`src/rtl/mem_stage_pkg.sv`:
```
// Shared types, widths and helpers for the memory-access stage.
package mem_stage_pkg;

    localparam int XLEN      = 32;
    localparam int REG_SEL_W = 5;

    typedef enum logic [1:0] {
        IDLE = 2'd0,
        REQ  = 2'd1,
        DONE = 2'd2
    } state_e;

    // Width of a counter that must be able to hold the value TIMEOUT.
    function automatic int TO_W(input int timeout);
        return $clog2(timeout + 1);
    endfunction

endpackage

```
`src/rtl/mem_stage.sv`:
```
// Memory-access stage: word loads/stores over a req/ack port, pipeline freeze
// while an access is outstanding, and the registered writeback bundle.
module mem_stage
    import mem_stage_pkg::*;
#(
    parameter int                TIMEOUT  = 255,
    parameter logic [XLEN-1:0]   RESET_PC = 32'h0000_0000
) (
    input  logic                 clock,
    input  logic                 reset,
    input  logic                 icache_stall,
    input  logic [XLEN-1:0]      ac_pc,
    input  logic [REG_SEL_W-1:0] ac_write_sel,
    input  logic                 ac_is_load,
    input  logic                 ac_is_store,
    input  logic                 ac_is_wb,
    input  logic [XLEN-1:0]      ALU_result,
    input  logic [XLEN-1:0]      ac_data2,
    output logic                 dmem_req,
    output logic                 dmem_we,
    output logic [XLEN-1:0]      dmem_addr,
    output logic [XLEN-1:0]      dmem_wdata,
    input  logic                 dmem_ack,
    input  logic [XLEN-1:0]      dmem_rdata,
    output logic                 dcache_stall,
    output logic                 mem_fault,
    output logic [XLEN-1:0]      cw_pc,
    output logic [REG_SEL_W-1:0] cw_write_sel,
    output logic                 cw_is_wb,
    output logic [XLEN-1:0]      cw_result
);

    localparam int               CNT_W    = TO_W(TIMEOUT);
    // Last count value at which an un-acked REQ cycle triggers the abort.
    localparam logic [CNT_W-1:0] CNT_LAST = CNT_W'(TIMEOUT - 1);

    state_e                 state_q, state_d;
    logic [CNT_W-1:0]       cnt_q, cnt_d;
    logic                   abort_q, abort_d;
    logic [XLEN-1:0]        load_buf_q, load_buf_d;
    logic                   dmem_req_q, dmem_req_d;
    logic                   dmem_we_q, dmem_we_d;
    logic [XLEN-1:0]        dmem_addr_q, dmem_addr_d;
    logic [XLEN-1:0]        dmem_wdata_q, dmem_wdata_d;
    logic                   mem_fault_q, mem_fault_d;
    logic [XLEN-1:0]        cw_pc_q, cw_pc_d;
    logic [REG_SEL_W-1:0]   cw_write_sel_q, cw_write_sel_d;
    logic                   cw_is_wb_q, cw_is_wb_d;
    logic [XLEN-1:0]        cw_result_q, cw_result_d;

    logic                   mem_op_s;
    logic                   misaligned_s;
    logic                   start_s;
    logic                   timeout_s;
    logic                   dcache_stall_s;
    logic                   update_s;

    // Decode the current instruction and derive stall / retire conditions.
    always_comb begin
        mem_op_s       = ac_is_load | ac_is_store;
        misaligned_s   = mem_op_s & (ALU_result[1:0] != 2'b00);
        start_s        = 1'b0;
        timeout_s      = 1'b0;
        dcache_stall_s = 1'b0;
        case (state_q)
            IDLE: begin
                start_s        = mem_op_s & ~misaligned_s & ~icache_stall;
                dcache_stall_s = start_s;
            end
            REQ: begin
                timeout_s      = ~dmem_ack & (cnt_q == CNT_LAST);
                dcache_stall_s = 1'b1;
            end
            DONE: begin
                dcache_stall_s = 1'b0;
            end
            default: begin
                dcache_stall_s = 1'b0;
            end
        endcase
        update_s = ~dcache_stall_s & ~icache_stall;
    end

    // Access FSM next state, request registers, timeout counter and fault pulse.
    always_comb begin
        state_d      = state_q;
        cnt_d        = cnt_q;
        abort_d      = abort_q;
        load_buf_d   = load_buf_q;
        dmem_req_d   = dmem_req_q;
        dmem_we_d    = dmem_we_q;
        dmem_addr_d  = dmem_addr_q;
        dmem_wdata_d = dmem_wdata_q;
        mem_fault_d  = timeout_s | (update_s & misaligned_s);
        case (state_q)
            IDLE: begin
                cnt_d   = '0;
                abort_d = 1'b0;
                if (start_s) begin
                    state_d      = REQ;
                    dmem_req_d   = 1'b1;
                    dmem_we_d    = ac_is_store;
                    dmem_addr_d  = {ALU_result[XLEN-1:2], 2'b00};
                    dmem_wdata_d = ac_data2;
                end else begin
                    state_d = IDLE;
                end
            end
            REQ: begin
                cnt_d = cnt_q + CNT_W'(1);
                if (dmem_ack) begin
                    load_buf_d = dmem_rdata;
                    dmem_req_d = 1'b0;
                    state_d    = DONE;
                end else if (timeout_s) begin
                    dmem_req_d = 1'b0;
                    abort_d    = 1'b1;
                    state_d    = DONE;
                end else begin
                    state_d = REQ;
                end
            end
            DONE: begin
                cnt_d = '0;
                if (!icache_stall) begin
                    state_d = IDLE;
                end else begin
                    state_d = DONE;
                end
            end
            default: begin
                state_d    = IDLE;
                dmem_req_d = 1'b0;
                cnt_d      = '0;
            end
        endcase
    end

    // Writeback bundle: capture the retiring instruction, otherwise hold.
    always_comb begin
        cw_pc_d        = cw_pc_q;
        cw_write_sel_d = cw_write_sel_q;
        cw_is_wb_d     = cw_is_wb_q;
        cw_result_d    = cw_result_q;
        if (update_s) begin
            cw_pc_d        = ac_pc;
            cw_write_sel_d = ac_write_sel;
            cw_is_wb_d     = ac_is_wb & ~misaligned_s & ~abort_q;
            cw_result_d    = ac_is_load ? load_buf_q : ALU_result;
        end else begin
            cw_pc_d = cw_pc_q;
        end
    end

    // State, request and writeback registers with asynchronous clear.
    always_ff @(posedge clock or negedge reset) begin
        if (!reset) begin
            state_q        <= IDLE;
            cnt_q          <= '0;
            abort_q        <= 1'b0;
            load_buf_q     <= '0;
            dmem_req_q     <= 1'b0;
            dmem_we_q      <= 1'b0;
            dmem_addr_q    <= '0;
            dmem_wdata_q   <= '0;
            mem_fault_q    <= 1'b0;
            cw_pc_q        <= RESET_PC;
            cw_write_sel_q <= '0;
            cw_is_wb_q     <= 1'b0;
            cw_result_q    <= '0;
        end else begin
            state_q        <= state_d;
            cnt_q          <= cnt_d;
            abort_q        <= abort_d;
            load_buf_q     <= load_buf_d;
            dmem_req_q     <= dmem_req_d;
            dmem_we_q      <= dmem_we_d;
            dmem_addr_q    <= dmem_addr_d;
            dmem_wdata_q   <= dmem_wdata_d;
            mem_fault_q    <= mem_fault_d;
            cw_pc_q        <= cw_pc_d;
            cw_write_sel_q <= cw_write_sel_d;
            cw_is_wb_q     <= cw_is_wb_d;
            cw_result_q    <= cw_result_d;
        end
    end

    assign dmem_req     = dmem_req_q;
    assign dmem_we      = dmem_we_q;
    assign dmem_addr    = dmem_addr_q;
    assign dmem_wdata   = dmem_wdata_q;
    assign dcache_stall = dcache_stall_s;
    assign mem_fault    = mem_fault_q;
    assign cw_pc        = cw_pc_q;
    assign cw_write_sel = cw_write_sel_q;
    assign cw_is_wb     = cw_is_wb_q;
    assign cw_result    = cw_result_q;

endmodule

```
`config.mk`:
```
export PLATFORM = asap7
export DESIGN_NAME = mem_stage
export DESIGN_NICKNAME = d
export VERILOG_FILES = /design/src/rtl/mem_stage_pkg.sv /design/src/rtl/mem_stage.sv
export SDC_FILE = /design/constraint.sdc
export NUM_CORES = 1
export LEC_CHECK = 0
export BUFFER_PORTS_ARGS = -buffer_cell BUFx2_ASAP7_75t_R
export CORE_ASPECT_RATIO = 0.75
export CORE_MARGIN = 2
export CORE_UTILIZATION = 50
export CORNER = BC
export CTS_BUF_LIST = BUFx2_ASAP7_75t_R BUFx4_ASAP7_75t_R BUFx8_ASAP7_75t_R
export CTS_CLUSTER_DIAMETER = 40
export CTS_CLUSTER_SIZE = 20
export DETAILED_ROUTE_END_ITERATION = 10
export GPL_TIMING_DRIVEN = 0
export PLACE_DENSITY = 0.8
export SYNTH_ARGS = -nofsm -noshare
export SYNTH_HDL_FRONTEND = slang
export SYNTH_SLANG_ARGS = --single-unit
export TNS_END_PERCENT = 50
```
`constraint.sdc`:
```
# times in ps, capacitances in fF
create_clock -name clock -period 370 [get_ports clock]
set_input_delay 37 -clock clock [delete_from_list [all_inputs] [get_ports clock]]
set_output_delay 37 -clock clock [all_outputs]
set_load 2 [all_outputs]
```
# After elaboration in Yosys (flattened, before gate mapping)
# Index checks and enable logic that the tools add are counted.
# Widths: inputs -> output; s select.
# totals
ff_bits,178
input_bits,140
out_inout_bits,138
word_cells,61
# classes
addsub,1
eq_ne,7
mux,17
bitwise_logic,16
reduce_logical,7
# ops
operator,count
$mux 32,1
$add 8x1->8 const B,1
$and 1x1->1,8
$eq 8x8->1 const B,1
$mux 1,8
$mux 8,1
$mux 2,3
$ne 2x2->1 const B,3
$not 1->1,6
$pmux 2 s3,1
$reduce_and 3->1,2
$pmux 1 s2,2
$reduce_and 2->1,2
$reduce_bool 2->1,2
$ne 3x3->1 const B,1
$pmux 1 s3,1
$eq 2x1->1 const B,1
$eq 2x2->1 const B,1
$logic_not 2->1,1
$or 1x1->1,2

# Depth between registers and ports, before layout
# Gate-level depths: netlist (run 1).
# depth
depth_word,10
depth_mapped,7
ltp_nobuf,4

# Least setup slack after synthesis (run 1)
# No wires, ideal clock.
# synth_timing
path_type,reg-to-output
start,register state_q[1]
end,output port dcache_stall
arrival_ps,160.4
required_ps,333.0
slack_ps,172.6
stages_incl_launch_ff,7
n_path_buf,3
path_cell_list,DFFASRHQNx1 BUFx6f OA211x2 AND3x4 BUFx12f BUFx6f OR2x2
# synth_via
elab_chain_len,2
elab_cells_between_ends,3
classes_between,eq/ne: 1; mux: 1; reduce/logical: 1
# synth_lines
item,line_no,text
"start, declared",mem_stage.sv:37,"state_e state_q, state_d;"
"start signal, assigned",mem_stage.sv:172,state_q <= state_d;
$eq 2x1->1 / $logic_not 2->1 (equally long branches),mem_stage.sv:65,case (state_q)
$pmux 1 s2 (*),mem_stage.sv:65,
"end, declared",mem_stage.sv:25,"output logic dcache_stall,"
# Every way passes the cells marked *; elsewhere a longest branch is shown, timed or not.

# Worst setup path after layout (run 1)
# layout_timing
start,register state_q[0]
end,output port dcache_stall
# The elaborated chain is that of the path after synthesis.

==> impl_metrics.csv, run 1 <==
group,metric,value,unit
sta,timing.final.crit_share,77.09,%
setup_path,worst_setup_path_end_kind,"output port",
floorplan,fp.dieH,17.45,microns
detailed_routing,vias,10290,
cts,cts_tree,"built",
layout,antenna_cells,0,
placement,dp.final_hpwl,2.468,mm
layout,final.fill_count,1081,
sta,slew_viol_final,0,
sta,hold_violations,0,
setup_path,worstSetupStartpoint,"state_q[0]$_DFF_PN0_",
layout,multi_input_area,41.33,sq um
floorplan,io_pins,278,
pwr,power_density,14190,nW/um^2
placement,gp_congestion,0.5798,
sta,clock_skew,5.096,ps
setup_path,cp_max_fo,10,
synthesis,synth_top_area_share,56.00,%
cts,clkSinkCount,178,
synthesis,synth_area_leaders,"DFFASRHQNx1, OA21x2, AO21x1",
sta,rsz0062_at_grt,"false",
min_path,min_path_cells,4,
sta,setup_viol,0,
setup_path,timing.critical_path.to,"dcache_stall",
pwr,leakagePower,81.81,nW
detailed_routing,routed_via_density,6.537,
synthesis,synth_cell_types,27,
cts,clockBufferDepth,2,
synthesis,synth_commonest_cells,"DFFASRHQNx1, INVx1, OA21x2, AO21x1, NOR2x1",
layout,regArea,67.48,sq um
synthesis,syn_area_per_cell,0.1480,sq um
cts,ctsHoldBuffers,122,
floorplan,coreArea,236.5,sq um
global_route,grt_use_total,10.41,%
job,maxCapViolations,0,
sta,relSlewSlack,44.96,%
cts,clock_latency,61,ps
floorplan,rows,49,
setup_path,r2r_end,"cw_pc[23]$_DFFE_PN0P_",
global_route,grt_max_degree,65,
setup_path,critical_path_required,333,ps
synthesis,ys_seq_elements,178,
setup_path,crit_type,"flop to output port",
sta,setup_tns,0,ps
sta,fmax,3.506,GHz
synthesis,yosysSeqAreaShare,56.00,%
detailed_routing,firstDrtPassIters,4,
min_path,hold_path_class,"primary input to flop",
cts,ctsRootBufferMaster,"BUFx4",
synthesis,synth_top_cell_by_area,"DFFASRHQNx1",
sta,tightestPinTransition,176.1,ps
detailed_routing,route.detailed.drc,0,
pwr,ir_drop,3848,uV
setup_path,reg2reg_slack,159,ps
sta,fin_crit,285.2,ps
cts,cts_resized,0,
synthesis,synth_flop_cell,"DFFASRHQNx1",
detailed_routing,wl_m3,1.655,mm
detailed_routing,wl,3.550,mm
cts,ctsHtreeMaxLevel,4,
run_status,status,"complete, no violations",
layout,final_nets,1604,
layout,layout-drive-gt1-share,44.17,%
detailed_routing,drtIter0Drc,246,
placement,io_buffer_count,275,
synthesis,netlist_area,120.5,sq um
cts,cts_buffers,17,
detailed_routing,m4WireLength,537,microns
floorplan,die_x,21.93,microns
synthesis,postSynthCellCount,814,
layout,synthToLayoutAreaGrowth,40.89,%
cts,clk_pin_slew,15,ps
setup_path,reg2reg_depth,6,
synthesis,yosysMostFrequentCell,"DFFASRHQNx1",
floorplan,die_area,382.5,sq um
setup_path,cp-start-kind,"flop",
global_route,grt_pass1_vias,9124,
cts,postCtsSetupRepairBufs,0,
detailed_routing,detail_route.wl_per_cell,2.255,microns
detailed_routing,antenna_left,0,
synthesis,yosysWarnings,1,
detailed_routing,wl_m2,1.148,mm
floorplan,start_util,50.96,%
global_route,grt_pass1_wl,5.079,mm
synthesis,postSynth.asyncResetShare,100.0,%
setup_path,critPathArrivalTime,248,ps
global_route,grt_remaining_overflow,0,
pwr,total_power,2.409,mW
setup_path,r2r_start,"state_q[0]$_DFF_PN0_",
-- where the power goes --
group          internal [mW]  switching, mW  leakage (nW)
clock network          0.234          0.293          3.55
logic                  0.445          0.403          57.0
registers              0.906          0.128          21.2
-- worst min path at each step --
| stage | to | from |
|---|---|---|
| 2_1_floorplan | abort_q$_DFFE_PN0P_ | reset |
| 3_3_place_gp | cw_result[0]$_DFFE_PN0P_ | cw_result[0]$_DFFE_PN0P_ |
| 3_5_place_dp | cw_result[0]$_DFFE_PN0P_ | cw_result[0]$_DFFE_PN0P_ |
| 4_1_cts | dmem_wdata[8]$_DFFE_PN0P_ | ac_data2[8] |
| 5_1_grt | dmem_addr[26]$_DFFE_PN0P_ | ALU_result[26] |
| 6_report | dmem_addr[2]$_DFFE_PN0P_ | ALU_result[2] |
-- per-stage QoR --
step | hold WS [ps] | worst slack (ps) | util [%] | cell area, sq um | instances
after floorplan | 20.10 | 172.6 | - | 128.3 | 992
after global placement | 38.07 | 100.8 | 63.94 | 151.2 | 1365
after detailed placement | 38.38 | 149.6 | 64.22 | 151.9 | 1367
after CTS | 0.1978 | 83.28 | 70.13 | 165.8 | 1520
after global routing | -0.3321 | 75.85 | 71.80 | 169.8 | 1574
final | 2.203 | 84.78 | 71.80 | 169.8 | 1574
-- routing by layer --
| metal | global-route usage [%] | part of all wire, % |
|---|---|---|
| M4 | 5.329 | 15 |
| M5 | 4.111 | 5.9 |
| M2 | 22.45 | 32 |
| M6 | 0 | 0 |
| M3 | 19.54 | 47 |
| M7 | 0 | 0 |
-- sequential cells by signal (all words and copies together), names as in the netlist --
name and cells:
mem_fault 1, dmem_addr 30, dmem_wdata 32, dmem_we 1
dmem_req 1, load_buf_q 32, cw_is_wb 1, state_q 2
cnt_q 8, abort_q 1, cw_pc 32, cw_result 32
cw_write_sel 5
-- cell type report --
cell class | instances | area share, %
flip-flops and latches | 178 | 39.74
tie cells | 180 | 4.637
inverters | 143 | 3.684
well taps | 98 | 1.683
clock buffers | 19 | 1.795
repair buffers | 453 | 19.76
clock inverters | 12 | 1.202
plain buffers | 54 | 3.152
multi-input cells | 437 | 24.35
-- logic make-up (layout without fill, tap and decap cells) --
kind of cell,after synthesis,in the layout,synth area share [%]
buffers and inverters,197,681,9.631
DFF,178,178,56.00
AOI/OAI and AO/OA,236,236,19.40
other,2,180,0.07260
xor gates and xnor gates,2,2,0.2662
and+or+nand+nor,199,199,14.64
-- critical path: stages (launching register included) --
cell	delay [ps]
DFFASRHQNx1	56
OA211x2	36
AND3x4	25
BUFx12f	17
BUFx6f	18
OR2x2	18
BUFx2	15
-- cells in the final DEF, fill, tap and decap left out, drive strengths merged, types with 2 or more instances in the layout --
master and count:
TIEHI 178, NAND2 40, TIELO 2, AOI21 30, XOR2 2, AO21 94, INV 151, OR3 48
OA21 103, AND3 9, BUF 526, OR2 3, AND2 3, OR5 2, DFFASRHQN 178, CKINVDC 4
OAI21 5, NOR2 94
No activity file was read; power rests on OpenSTA's default activity.
==> inputs of run 2 (changes only) <==
--- a/config.mk
+++ b/config.mk
@@ -5,6 +5,7 @@
 export SDC_FILE = /design/constraint.sdc
 export NUM_CORES = 1
 export LEC_CHECK = 0
+export ABC_AREA = 1
 export BUFFER_PORTS_ARGS = -buffer_cell BUFx2_ASAP7_75t_R
 export CORE_ASPECT_RATIO = 0.75
 export CORE_MARGIN = 2
@@ -15,7 +16,7 @@
 export CTS_CLUSTER_SIZE = 20
 export DETAILED_ROUTE_END_ITERATION = 10
 export GPL_TIMING_DRIVEN = 0
-export PLACE_DENSITY = 0.8
+export PLACE_DENSITY = 0.79
 export SYNTH_ARGS = -nofsm -noshare
 export SYNTH_HDL_FRONTEND = slang
 export SYNTH_SLANG_ARGS = --single-unit
==> constraint.sdc (replaced) <==
# times in ps, capacitances in fF
create_clock -name clock -period 295 [get_ports clock]
set_input_delay 29.5 -clock clock [delete_from_list [all_inputs] [get_ports clock]]
set_output_delay 29.5 -clock clock [all_outputs]
set_load 2 [all_outputs]
==> impl_metrics.csv, run 2 <==
group,metric,value,unit
synthesis,synth_flop_cell,"DFFASRHQNx1",
detailed_routing,drtIter0Drc,260,
floorplan,io_pins,278,
setup_path,crit_type,"flop to output port",
sta,setup_viol,0,
floorplan,coreArea,269.1,sq um
synthesis,ys_seq_elements,178,
floorplan,rows,52,
cts,clock_latency,60,ps
job,maxCapViolations,0,
synthesis,synth_top_area_share,48.58,%
sta,relSlewSlack,38.26,%
global_route,grt_pass1_wl,5.773,mm
layout,final_area,195.0,sq um
detailed_routing,route.detailed.drc,0,
sta,rsz0062_at_grt,"false",
cts,cts_resized,0,
floorplan,die_area,428.5,sq um
synthesis,synth_cell_types,26,
floorplan,start_util,51.61,%
sta,timing.final.crit_share,87.08,%
pwr,ir_drop,4732,uV
pwr,power_density,16580,nW/um^2
synthesis,postSynth.asyncResetShare,100.0,%
layout,final.fill_count,1120,
detailed_routing,detail_route.wl_per_cell,2.166,microns
setup_path,reg2reg_depth,9,
layout,final_cell_mix,"BUFx2, DFFASRHQNx1, TIEHIx1, INVx1, NAND2x2",
detailed_routing,vias,10880,
floorplan,die_x,23.25,microns
min_path,hold_path_class,"primary input to flop",
cts,clockBufferDepth,2,
cts,cts_tree,"built",
setup_path,cp-start-kind,"flop",
synthesis,yosysWarnings,1,
setup_path,cp_max_fo,18,
layout,antenna_cells,0,
min_path,min_path_cells,4,
global_route,grt_max_degree,72,
setup_path,reg2reg_slack,44,ps
cts,clk_pin_slew,17,ps
layout,layout-drive-gt1-share,51.30,%
layout,final_common_cell,"BUFx2",
cts,clkSinkCount,178,
placement,dpl_cell_area,170.4,sq um
detailed_routing,wl,3.802,mm
placement,io_buffer_count,275,
detailed_routing,routed_via_density,6.199,
synthesis,synth_area_leaders,"DFFASRHQNx1, NAND2x2, NAND3x1",
setup_path,r2r_start,"state_q[0]$_DFF_PN0_",
min_path,hold_start,"ac_is_load",
synthesis,netlist_area,138.9,sq um
setup_path,worst_setup_path_end_kind,"output port",
detailed_routing,antenna_left,0,
sta,fin_crit,256.9,ps
sta,clock_skew,4.778,ps
layout,final_nets,1778,
synthesis,postSynthCellCount,891,
global_route,grt_remaining_overflow,0,
global_route,grt_use_total,10.61,%
cts,ctsRootBufferMaster,"BUFx4",
cts,cts_buffers,17,
synthesis,synth_top_cell_by_area,"DFFASRHQNx1",
sta,slew_viol_final,0,
setup_path,worstSetupStartpoint,"state_q[0]$_DFF_PN0_",
min_path,hold_end,"mem_fault$_DFF_PN0_",
global_route,grt_pass1_vias,10560,
synthesis,synth_commonest_cells,"DFFASRHQNx1, INVx1, NAND2x2, NAND2x1, NOR2x1",
synthesis,syn_area_per_cell,0.1559,sq um
sta,tightestPinTransition,197.6,ps
sta,setup_tns,0,ps
detailed_routing,firstDrtPassIters,4,
placement,dp.final_hpwl,2.667,mm
sta,hold_violations,0,
setup_path,critPathArrivalTime,227,ps
sta,fmax,3.893,GHz
floorplan,fp.dieH,18.44,microns
setup_path,critical_path_required,266,ps
synthesis,yosysSeqAreaShare,48.58,%
synthesis,yosysMostFrequentCell,"DFFASRHQNx1",
layout,synthToLayoutAreaGrowth,40.37,%
pwr,leakagePower,101.3,nW
placement,gp_congestion,0.5674,
run_status,status,"complete, no violations",
cts,ctsHtreeMaxLevel,4,
setup_path,r2r_end,"cw_result[0]$_DFFE_PN0P_",
## run 2: cells by family (layout without fill, tap and decap cells)
kind of cell    Yosys count  count (layout)  synth area share (%)
compound gates          141             141                 9.825
other cells               2             180               0.06298
simple gates            372             372                 33.14
buf+inv                 198             780                 8.397
flops                   178             178                 48.58
## run 2: layer usage
layer  part of all wire (%)  wire length, microns  vias to the layer above  global-route usage, %
M4                       14                   518                      208                  5.124
M1                        -                     -                     4021                      -
M2                       31                  1188                     5775                  21.32
M3                       49                  1861                      875                  21.61
M6                        0                     0                        0                      0
M7                        0                     0                        -                      0
M5                      6.1                   233                        0                  3.978
## run 2: report_power, final
group          internal (mW)  switching, mW
combinational          0.631          0.684
clock                  0.286          0.366
sequential              1.11          0.158
total                   2.03           1.21
## run 2: worst max-delay path by stage
stage,endpoint,slack (ps)
after CTS,dcache_stall,9
after global placement,dmem_wdata[0]$_DFFE_PN0P_,30
after floorplan,cw_is_wb$_DFFE_PN0P_,93
after global routing,dcache_stall,26
final,dcache_stall,38
after detailed placement,cw_result[0]$_DFFE_PN0P_,65
## run 2: what timing repair did
action / in CTS / in global routing
endpoints found under the hold margin: 178 / 2
setup buffers: 0 / 1
endpoints found under the setup margin: 0 / 1
hold buffers: 271 / 2
## run 2: worst max-delay path, stage by stage (launching register included)
cell and delay (ps):
DFFASRHQNx1 52, INVx3 14, NAND2x2 18, INVx4 14
AOI21x1 14, BUFx6f 23, INVx1 9, BUFx2 16
## run 2: final cells by class
class / instances / area, sq um / share of cell area (%)
Sequential cell: 178 / 67.48 / 34.61
Multi-Input combinational cell: 513 / 59.68 / 30.61
Timing Repair Buffer: 551 / 40.71 / 20.88
Tie cell: 180 / 7.873 / 4.038
Inverter: 146 / 6.474 / 3.320
Buffer: 51 / 5.118 / 2.625
Tap cell: 104 / 3.033 / 1.555
Clock buffer: 17 / 2.901 / 1.488
Clock inverter: 15 / 1.720 / 0.8824
## run 2: per-stage QoR
step                setup WS, ps  power, mW  std cells  hold slack (ps)  util [%]
floorplan                  92.55      2.152       1069            12.60         -
global placement           30.19      2.490       1448            38.28     63.08
detailed placement         65.04      2.503       1450            38.89     63.33
CTS                        9.103      3.224       1753            1.733     72.38
global route               25.91      3.330       1755           0.2498     72.44
finish                     38.12      3.233       1755            4.046     72.44
==> inputs of run 3 (changes only) <==
--- a/config.mk
+++ b/config.mk
@@ -7,16 +7,19 @@
 export LEC_CHECK = 0
 export ABC_AREA = 1
 export BUFFER_PORTS_ARGS = -buffer_cell BUFx2_ASAP7_75t_R
+export CAP_MARGIN = 40
+export CELL_PAD_IN_SITES_DETAIL_PLACEMENT = 2
+export CELL_PAD_IN_SITES_GLOBAL_PLACEMENT = 2
 export CORE_ASPECT_RATIO = 0.75
 export CORE_MARGIN = 2
-export CORE_UTILIZATION = 50
+export CORE_UTILIZATION = 37
 export CORNER = BC
 export CTS_BUF_LIST = BUFx2_ASAP7_75t_R BUFx4_ASAP7_75t_R BUFx8_ASAP7_75t_R
 export CTS_CLUSTER_DIAMETER = 40
 export CTS_CLUSTER_SIZE = 20
 export DETAILED_ROUTE_END_ITERATION = 10
 export GPL_TIMING_DRIVEN = 0
-export PLACE_DENSITY = 0.79
+export PLACE_DENSITY_LB_ADDON = 0.1
 export SYNTH_ARGS = -nofsm -noshare
 export SYNTH_HDL_FRONTEND = slang
 export SYNTH_SLANG_ARGS = --single-unit
==> impl_metrics.csv, run 3 (same netlist as run 2, synthesis figures left out) <==
group,metric,value,unit
detailed_routing,vias,10170,
cts,postCtsSetupRepairBufs,0,
cts,cts_buffers,17,
cts,clockBufferDepth,2,
sta,fin_crit,283.3,ps
floorplan,die_x,26.37,microns
cts,ctsHtreeMaxLevel,4,
floorplan,fp.dieH,20.78,microns
layout,final_nets,1649,
layout,antenna_cells,0,
global_route,grt_use_total,8.885,%
cts,ctsRootBufferMaster,"BUFx8",
sta,fin_ws,11.71,ps
setup_path,worst_setup_path_end_kind,"output port",
detailed_routing,wl,4.019,mm
pwr,ir_drop,5272,uV
cts,clock_latency,51,ps
sta,rsz0062_at_grt,"false",
sta,tightestPinTransition,132.8,ps
sta,whs,3.049,ps
sta,fmax,3.530,GHz
run_status,status,"complete, no violations",
global_route,grt_max_degree,58,
sta,slew_viol_final,0,
setup_path,critPathArrivalTime,254,ps
cts,clkSinkCount,178,
layout,layout-drive-gt1-share,47.14,%
global_route,grt_pass1_wl,6.030,mm
setup_path,crit_type,"flop to output port",
cts,clk_pin_slew,15,ps
layout,final_common_cell,"BUFx2",
layout,final_cell_mix,"BUFx2, DFFASRHQNx1, TIEHIx1, INVx1, NAND2x2",
sta,timing.final.crit_share,96.03,%
setup_path,cp_max_fo,10,
floorplan,start_util,37.82,%
detailed_routing,drtIter0Drc,122,
pwr,power_density,17170,nW/um^2
floorplan,io_pins,278,
placement,io_buffer_count,275,
setup_path,critical_path_required,266,ps
detailed_routing,detail_route.wl_per_cell,2.446,microns
pwr,leakagePower,95.91,nW
detailed_routing,route.detailed.drc,0,
layout,synthToLayoutAreaGrowth,33.87,%
global_route,grt_pass1_vias,10230,
job,maxCapViolations,0,
setup_path,reg2reg_slack,54,ps
placement,dp.final_hpwl,2.960,mm
detailed_routing,antenna_left,0,
sta,clock_skew,3.986,ps
detailed_routing,routed_via_density,6.189,
sta,setup_tns,0,ps
floorplan,rows,61,
sta,relSlewSlack,58.51,%
floorplan,coreArea,367.3,sq um
global_route,grt_remaining_overflow,0,
cts,cts_tree,"built",
setup_path,cp-start-kind,"flop",
floorplan,die_area,548.0,sq um
sta,hold_violations,0,
min_path,hold_path_class,"primary input to flop",
sta,setup_viol,0,
placement,pre_cts_ws,61.38,ps
placement,gp_congestion,0.5368,
detailed_routing,firstDrtPassIters,4,
-- run 3: worst paths after layout --
kind	cells after the start	start	to
worst max-delay path	7	state_q[1]$_DFF_PN0_	dcache_stall
worst min-delay path	3	ac_data2[13]	dmem_wdata[13]$_DFFE_PN0P_
worst max register to register	9	state_q[0]$_DFF_PN0_	cw_result[27]$_DFFE_PN0P_
worst min register to register	1	abort_q$_DFFE_PN0P_	abort_q$_DFFE_PN0P_
max in group asynchronous	6	reset	cw_pc[27]$_DFFE_PN0P_
min in group asynchronous	3	reset	cw_pc[1]$_DFFE_PN0P_
-- run 3: repair_timing --
action                    CTS  global route
gates resized for setup     0             0
hold buffers              142             1
hold endpoints to repair  163             1
-- run 3: cell type report --
class / instances / area [sq um]
fillers: 2529 / 181.4
repair buffers: 421 / 31.46
plain buffers: 52 / 5.190
inverters: 146 / 6.474
multi-input cells: 513 / 59.68
clock inverters: 11 / 0.7436
flip-flops and latches: 178 / 67.48
tie cells: 180 / 7.873
well taps: 122 / 3.558
clock buffers: 20 / 3.499
-- run 3: power breakdown --
part	leakage (nW)	internal, mW	switching (mW)	total [mW]
Sequential	20.8	1.11	0.154	1.26
Clock	3.52	0.320	0.337	0.658
Combinational	71.6	0.604	0.669	1.27
-- run 3: per-stage QoR --
step | total power [mW] | cells | util, % | cell area (sq um)
after global placement | 2.503 | 1466 | 46.36 | 170.3
after detailed placement | 2.517 | 1469 | 46.63 | 171.3
after CTS | 3.218 | 1642 | 50.61 | 185.9
after global routing | 3.310 | 1643 | 50.63 | 186.0
final | 3.194 | 1643 | 50.63 | 186.0
after floorplan | 2.152 | 1069 | - | 146.7
-- run 3: layer usage --
metal	wire, microns	global-route usage [%]	up-vias
M7	0	0	-
M1	-	-	3762
M3	1958	18.14	509
M6	0	0	2
M2	1461	18.08	5657
M4	314	3.711	237
M5	284	3.621	2
-- run 3: worst max-delay path, stage by stage (launching register included) --
cell and delay (ps):
DFFASRHQNx1 60, NAND2x2 27, INVx4 15, AOI21x1 14
BUFx6f 18, BUFx2 35, INVx1 9, BUFx2 17
